### config.mk
export PLATFORM = ihp-sg13g2
export DESIGN_NAME = agen_split_unit
export DESIGN_NICKNAME = d
export VERILOG_FILES = /design/src/rtl/agen_split_unit.sv
export SDC_FILE = /design/constraint.sdc
export NUM_CORES = 1
export LEC_CHECK = 0
export BUFFER_PORTS_ARGS = -buffer_cell sg13g2_buf_2
export CORE_MARGIN = 20
export CORE_UTILIZATION = 30
export DETAILED_ROUTE_END_ITERATION = 10
export GPL_TIMING_DRIVEN = 0
export PLACE_DENSITY = 0.58
export SLEW_MARGIN = 30
export SYNTH_ARGS = -nofsm -noshare
export SYNTH_HDL_FRONTEND = slang
export SYNTH_SLANG_ARGS = --single-unit
### constraint.sdc
create_clock -name CLK -period 12.36 [get_ports CLK]
set_input_delay 2.472 -clock CLK [delete_from_list [all_inputs] [get_ports CLK]]
set_output_delay 2.472 -clock CLK [all_outputs]
set_load 0.005 [all_outputs]
### src/rtl/agen_split_unit.sv
// Stage-2 address generator: linear address, segment-limit check, line-split into two parts.
// Latency: 1 cycle from accepted request to V_OUT; a split request occupies two output cycles.
// Backpressure: outputs hold while V_OUT && !READY_IN; READY_OUT drops in SPLIT1 or when the last part is not retiring.
module agen_split_unit #(
   parameter int ADDR_W      = 32,
   parameter int LINE_BYTES  = 16,
   parameter int CHECK_LIMIT = 1
) (
   input  logic              CLK,
   input  logic              RST,
   input  logic              FLUSH,
   input  logic              V_IN,
   output logic              READY_OUT,
   input  logic [ADDR_W-1:0] BASE_DISP,
   input  logic [ADDR_W-1:0] SIB_OFFSET,
   input  logic [ADDR_W-1:0] SEG_BASE,
   input  logic [ADDR_W-1:0] SEG_LIMIT,
   input  logic [1:0]        SIZE,
   input  logic              WR_IN,
   output logic              V_OUT,
   input  logic              READY_IN,
   output logic [ADDR_W-1:0] ADDR_OUT,
   output logic [3:0]        BYTES_OUT,
   output logic              PART_OUT,
   output logic              LAST_OUT,
   output logic              WR_OUT,
   output logic              SEG_LIMIT_EXC_OUT
);

   localparam int LB_W = $clog2(LINE_BYTES);

   localparam logic [1:0] ST_EMPTY  = 2'd0;
   localparam logic [1:0] ST_HOLD   = 2'd1;
   localparam logic [1:0] ST_SPLIT1 = 2'd2;

   logic [1:0]        state;
   logic [ADDR_W-1:0] addr_q;
   logic [3:0]        bytes_q;
   logic              part_q;
   logic              last_q;
   logic              wr_q;
   logic              exc_q;
   logic [ADDR_W-1:0] p1_addr_q;
   logic [3:0]        p1_bytes_q;

   logic [ADDR_W-1:0] off;
   logic [ADDR_W-1:0] lin;
   logic [3:0]        n_bytes;
   logic [ADDR_W:0]   end_off;
   logic              exc;
   logic [LB_W-1:0]   lo;
   logic              split;
   logic [3:0]        p0_bytes;
   logic [3:0]        p1_bytes;
   logic [ADDR_W-1:0] p1_addr;
   logic              can_load;
   logic              load;

   // Address arithmetic, limit check and split decision for the incoming request
   always_comb begin
      off      = BASE_DISP + SIB_OFFSET;
      lin      = SEG_BASE + off;
      n_bytes  = 4'd1 << SIZE;
      // One extra bit so that a wrap past 2^ADDR_W lands above any limit
      end_off  = {1'b0, off} + (ADDR_W+1)'(n_bytes) - (ADDR_W+1)'(1);
      exc      = (CHECK_LIMIT != 0) && (end_off > {1'b0, SEG_LIMIT});
      lo       = lin[LB_W-1:0];
      // A faulting access is reported whole, never split
      split    = ((int'(lo) + int'(n_bytes)) > LINE_BYTES) && !exc;
      // Only meaningful when split: then lo > LINE_BYTES-8, so the result is 1..7
      p0_bytes = 4'(LINE_BYTES - int'(lo));
      p1_bytes = n_bytes - p0_bytes;
      p1_addr  = lin + ADDR_W'(p0_bytes);
   end

   // Acceptance: empty, or the shown last part retires this cycle
   always_comb begin
      can_load  = (state == ST_EMPTY) || ((state == ST_HOLD) && READY_IN);
      READY_OUT = !RST && !FLUSH && can_load;
      load      = READY_OUT && V_IN;
   end

   // Output-part state machine with registered output fields
   always_ff @(posedge CLK) begin
      if (RST || FLUSH) begin
         state      <= ST_EMPTY;
         addr_q     <= '0;
         bytes_q    <= '0;
         part_q     <= 1'b0;
         last_q     <= 1'b0;
         wr_q       <= 1'b0;
         exc_q      <= 1'b0;
         p1_addr_q  <= '0;
         p1_bytes_q <= '0;
      end else if (load) begin
         state      <= split ? ST_SPLIT1 : ST_HOLD;
         addr_q     <= lin;
         bytes_q    <= split ? p0_bytes : n_bytes;
         part_q     <= 1'b0;
         last_q     <= !split;
         wr_q       <= WR_IN;
         exc_q      <= exc;
         p1_addr_q  <= p1_addr;
         p1_bytes_q <= p1_bytes;
      end else if ((state == ST_HOLD) && READY_IN) begin
         state <= ST_EMPTY;
      end else if ((state == ST_SPLIT1) && READY_IN) begin
         state   <= ST_HOLD;
         addr_q  <= p1_addr_q;
         bytes_q <= p1_bytes_q;
         part_q  <= 1'b1;
         last_q  <= 1'b1;
      end
   end

   // Registered fields drive the memory port directly
   always_comb begin
      V_OUT             = (state != ST_EMPTY);
      ADDR_OUT          = addr_q;
      BYTES_OUT         = bytes_q;
      PART_OUT          = part_q;
      LAST_OUT          = last_q;
      WR_OUT            = wr_q;
      SEG_LIMIT_EXC_OUT = exc_q;
   end

endmodule

==> impl_metrics.toml, run 1 <==
[drt]
dr_wl_metal3_um = 24300
detail-route-antenna-nets = 0
drt-pass1-iter-count = 5
wl_metal2_um = 27900
vias_per_cell = 6.16
totalWireLength_um = 54100
wl_per_cell_um = 27.4
drc = 0
vias = 12100
drt_iter0_markers = 760
wl_metal4_um = 1860

[final_layout]
diodes = 0
drive_gt1_frac = 0.119
syn_to_final_growth_pct = 14.2
fin_cells = 1973
final_nets = 2105
finalCoreUtilization = 0.348

[timing]
fin_ws_ns = 5.42
slew_violations = 0
setup_total_negative_slack_ns = 0
period_needed_ns = 6.94
finClkSkew_ns = 0.0282
fin_crit_sh = 0.561
timing.fmax_mhz = 144
finalHoldViolations = 0
whs_ns = 0.285
slew_headroom = 0.834
rsz0062_at_grt = "false"
drv_fanout = 1
finalSetupViolCount = 0
tightest_slew_ns = 0.416

[floorplanning]
die_h_um = 297
io_pins = 178
rows = 67
tap-cell-count = 0
die_area_um2 = 88100
initial_core_util = 0.305
fp.dieW_um = 297
core_um2 = 64900

[place]
dp_hpwl_um = 46200
place_ws_ns = 5.11
numPlacedInstances = 1950
io_buffers = 119
gp_congestion = 0.517

[global_route]
grt_pass1_wl_um = 81600
grt_pass1_vias = 12100
grt_max_degree = 17
grt_usage = 0.0785
globalRouteOverflowTotal = 0
antenna_found_initial = 0

[synthesis]
synth_comb_area_leader = "simple AND/OR/NAND/NOR gates"
yosysWarnings = 1
synth_area_um2 = 19800
yosysUniqueCellTypes = 37
synth_compound_area_frac = 0.187
synth_top_area_share = 0.183
syn_inst = 1701
synth-simple-area-share = 0.364
ys_top_cells_by_area = "dfrbpq_1 (18%), xnor2_1 (8.1%), nor2_1 (7.8%), a21oi_1 (7.0%), nand2_1 (5.7%)"
synthFlopType = "dfrbpq_1"
syn_area_per_cell_um2 = 11.6
synth_seq_cells = 74
synthMuxAreaShare = 0.0312
yosys.area.top_type = "dfrbpq_1"
ys_seq_area_frac = 0.183
synth_xor_area_frac = 0.121

[run_status]
violations = "max-fanout violations"
status = "complete, but fails checks"

[clock_tree]
h-tree-depth = 4
ctsHoldBuffers = 0
insertion_delay_ns = 0.31
cts_made_buffers = 17
cts_tree = "built"
cts_setup_buffers = 0
cts_root_buf = "buf_8"
clk_path_buf_depth = 2
path_clk_slew_ns = 0.03
clkSinkCount = 74
cts.repair.resized = 0

[pwr]
p_leak_uw = 2.71
ir_worst_vdd_mv = 0.845
powerDensity_nw_per_um2 = 47.4

[worst_setup_path]
endpoint_kind = "flip-flop"
crit_slowest_cell = "nor4_1"
arrival_ns = 7.12
r2r_cells = 10
start_kind = "input pin"
cpMostUsedCell = "buf_4"
critical_path_required_ns = 12.54
critical_path_class = "input pin to flip-flop"
slowest_delay_ns = 0.31
critPathMaxFanout = 8

[worst_hold_path]
hold_depth = 2
hp-class = "flip-flop to flip-flop"

[job]
max_cap_viol_count = 0
[stage by stage]
stage | total power (uW) | cell area, um2
6_report | 1070 | 22600
3_5_place_dp | 791 | 21800
3_3_place_gp | 775 | 21400
4_1_cts | 1070 | 22600
5_1_grt | 1130 | 22600
2_1_floorplan | 681 | 20300
[registers in the layout (all words and copies together) (netlist names)]
register / count
p1_bytes_q: 4
WR_OUT: 1
p1_addr_q: 28
PART_OUT: 1
SEG_LIMIT_EXC_OUT: 1
LAST_OUT: 1
state: 2
ADDR_OUT: 32
BYTES_OUT: 4
[layout by cell type, fill, tap and decap left out, types with 2 or more instances in the layout]
cell type  count
a22oi_1       23
nand3_1       65
buf_1        199
or4_1         12
buf_16        16
inv_1         59
mux2_1        34
nor2b_1       16
or2_1         34
or3_1         18
buf_2        160
nor3_1        66
buf_8          8
a221oi_1      45
o21ai_1       96
nor2_1       213
nand3b_1      31
a21oi_2        4
buf_4         26
nand2_2        4
and4_1         9
nand4_1       29
nor3_2         3
nor4_2        10
nand2b_1      33
nor4_1        34
nand2_1      156
tiehi         74
a21o_1        38
and3_1        19
xnor2_1      110
and2_1        43
a21oi_1      153
xor2_1        55
dfrbpq_1      74
nor2_2         2
[metal layers]
metal | track usage | part of all wire | vias up
Metal2 | 0.191 | 0.51 | 5487
Metal3 | 0.128 | 0.45 | 324
Metal5 | 0 | 0.0016 | -
Metal4 | 0.00121 | 0.034 | 14
Metal1 | - | - | 6319
[power breakdown]
part	internal, uW	switching [uW]
Sequential	335	2.46
Combinational	185	268
Clock	195	83.2
[cells in the mapped netlist, types with 19 or more instances]
master and n:
nand3b_1 31, a221oi_1 45, nand2_1 156, buf_2 41, nor2_1 213, or2_1 34
buf_1 142, dfrbpq_1 74, inv_1 53, a21o_1 38, xor2_1 55, nand4_1 29
and3_1 19, nand3_1 65, mux2_1 34, nor4_1 34, a22oi_1 23, nand2b_1 33
a21oi_1 153, o21ai_1 96, xnor2_1 110, nor3_1 66, and2_1 43, buf_4 26
[kinds of logic (layout without fill, tap and decap cells)]
group	after synthesis	in the layout
other cells	1	74
flops	74	74
compound gates	359	359
buf+inv	270	469
mux	34	34
simple gates	798	798
xor+xnor	165	165
[final cells by class]
class | instances | area (um2)
Fill cell | 4459 | 42300
Multi-Input combinational cell | 1356 | 13900
Sequential cell | 74 | 3630
Buffer | 216 | 1950
Timing Repair Buffer | 176 | 1490
Clock buffer | 17 | 749
Tie cell | 74 | 537
Inverter | 54 | 296
Clock inverter | 6 | 32.7
[final timing paths]
check	start	end	slack (ns)
max	SIB_OFFSET[1]	LAST_OUT	5.42
min reg2reg	WR_OUT	WR_OUT	0.28
min	WR_OUT	WR_OUT	0.28
max reg2reg	state[1]	ADDR_OUT[16]	10.59
[critical path: cells and delay by family]
kind | cells | cell delay [ns]
AO/OA/AOI/OAI | 8 | 1.16
AND/OR/NAND/NOR | 9 | 1.81
buffers and inverters | 12 | 1.43
XOR/XNOR | 2 | 0.21
Power figures use the tool's default switching activity.
==> run 2, diff against run 1 <==
--- a/config.mk
+++ b/config.mk
@@ -10,7 +10,7 @@
 export CORE_UTILIZATION = 30
 export DETAILED_ROUTE_END_ITERATION = 10
 export GPL_TIMING_DRIVEN = 0
-export PLACE_DENSITY = 0.58
+export PLACE_DENSITY = 0.6
 export SLEW_MARGIN = 30
 export SYNTH_ARGS = -nofsm -noshare
 export SYNTH_HDL_FRONTEND = slang
==> constraint.sdc (replaced) <==
create_clock -name CLK -period 5.7 [get_ports CLK]
set_input_delay 1.14 -clock CLK [delete_from_list [all_inputs] [get_ports CLK]]
set_output_delay 1.14 -clock CLK [all_outputs]
set_load 0.005 [all_outputs]
==> run 2 against run 1 <==
- the run still ends with max-fanout violations unresolved
- via count is 0.89% higher
- clock power is 120% higher
- utilization is 0.089 points higher
- first-iteration DRC count is 12% lower
- setup slack worse by 5.1 ns
- count of clock-buffer cells in the layout stayed put
- non-clock buffer count is 5 higher
- final cell count is 0.25% higher
- critical endpoint unchanged
==> impl_metrics.toml, run 2 (synthesis gave the netlist of run 1 again) <==
[floorplanning]
core_um2 = 64900
tap-cell-count = 0
die_area_um2 = 88100
initial_core_util = 0.305
fp.dieW_um = 297
rows = 67
die_h_um = 297
io_pins = 178

[clock_tree]
cts_root_buf = "buf_8"
path_clk_slew_ns = 0.03
clk_path_buf_depth = 2
cts_tree = "built"
cts_made_buffers = 17
insertion_delay_ns = 0.30
h-tree-depth = 4
ctsHoldBuffers = 0
clkSinkCount = 74

[timing]
slew_violations = 0
period_needed_ns = 5.42
finClkSkew_ns = 0.00718
whs_ns = 0.286
setup_total_negative_slack_ns = 0
fin_crit_sh = 0.951
finalHoldViolations = 0
fin_ws_ns = 0.282
timing.fmax_mhz = 185
drv_fanout = 1
finalSetupViolCount = 0
tightest_slew_ns = 0.406
slew_headroom = 0.838

[worst_hold_path]
hp-class = "flip-flop to flip-flop"

[worst_setup_path]
critical_path_class = "input pin to flip-flop"
crit_slowest_cell = "a221oi_1"
start_kind = "input pin"
critical_path_required_ns = 5.88
endpoint_kind = "flip-flop"
critPathMaxFanout = 8
arrival_ns = 5.60
slowest_delay_ns = 0.29
cpMostUsedCell = "buf_4"

[global_route]
antenna_found_initial = 0
grt_max_degree = 17
grt_usage = 0.0782
grt_pass1_vias = 12000
globalRouteOverflowTotal = 0
grt_pass1_wl_um = 81100

[pwr]
p_leak_uw = 2.72
seq_power_share = 0.314
pwr-share-clk = 0.261
ir_worst_vdd_mv = 2.54
power_frac_comb = 0.425
net-switching-power_uw = 776
sw_frac_of_total = 0.333
powerDensity_nw_per_um2 = 103
p_int_uw = 1550

[run_status]
status = "complete, but fails checks"
violations = "max-fanout violations"

[drt]
drc = 0
drt_iter0_markers = 671
totalWireLength_um = 54100
wl_per_cell_um = 27.4
detail-route-antenna-nets = 0
vias_per_cell = 6.19
vias = 12300
drt-pass1-iter-count = 4

[final_layout]
drive_gt1_frac = 0.121
seq_area_um2 = 3630
finalCoreUtilization = 0.349
final_nets = 2110
final_cell_mix = "nor2_1 (213), buf_1 (202), buf_2 (162), nand2_1 (156), a21oi_1 (153)"
multi_input_comb_area_um2 = 13900
final_common_cell = "nor2_1"
syn_to_final_growth_pct = 14.5
largest_reg_flops = 32
diodes = 0
fill_cells = 4405

[job]
max_cap_viol_count = 0

[place]
gp_congestion = 0.516
dp_hpwl_um = 46000
io_buffers = 119
place_ws_ns = -0.230
run 2: worst paths after layout:
check / startpoint / end / slack [ns] / cells past startpoint
max: SIB_OFFSET[1] / LAST_OUT / 0.28 / 31
min: SEG_LIMIT_EXC_OUT / SEG_LIMIT_EXC_OUT / 0.29 / 2
max reg2reg: state[1] / ADDR_OUT[21] / 3.93 / 10
min reg2reg: SEG_LIMIT_EXC_OUT / SEG_LIMIT_EXC_OUT / 0.29 / 2
run 2: final cells by class:
cell class | count | area share
clock buffer | 17 | 0.0331
tie | 74 | 0.0237
multi-input combinational | 1356 | 0.615
timing repair buffer | 181 | 0.0677
sequential | 74 | 0.160
buffer | 216 | 0.0858
inverter | 54 | 0.0131
clock inverter | 6 | 0.00144
run 2: worst max-delay path: cells and delay by family:
kind                   cells  cell delay (ns)
AO/OA/AOI/OAI              8             1.20
XOR/XNOR                   2             0.22
buffers and inverters     12             1.41
AND/OR/NAND/NOR            9             1.61
run 2: routing by layer:
metal	GRT usage	routed length (um)	up-vias
Metal2	0.189	27900	5627
Metal5	0	0	-
Metal1	-	-	6334
Metal3	0.129	24800	291
Metal4	0.000773	1440	0
run 2: stage by stage:
step,instances,total power [uW],area (um2)
6_report,1978,2330,22700
5_1_grt,1978,2460,22700
4_1_cts,1973,2330,22600
3_5_place_dp,1950,1720,21800
3_3_place_gp,1893,1680,21400
2_1_floorplan,1774,1480,20300
run 2: repair_timing:
item / in CTS / in global routing
setup buffers: 0 / 5
resized for setup: 0 / 4
setup endpoints to repair: 0 / 8
run 2: power groups by stage:
stage	registers, uW	logic (uW)	clock network (uW)
floorplan	736	741	0
global placement	737	943	0
detailed placement	737	978	0
CTS	731	982	612
global route	732	1100	632
finish	731	990	609
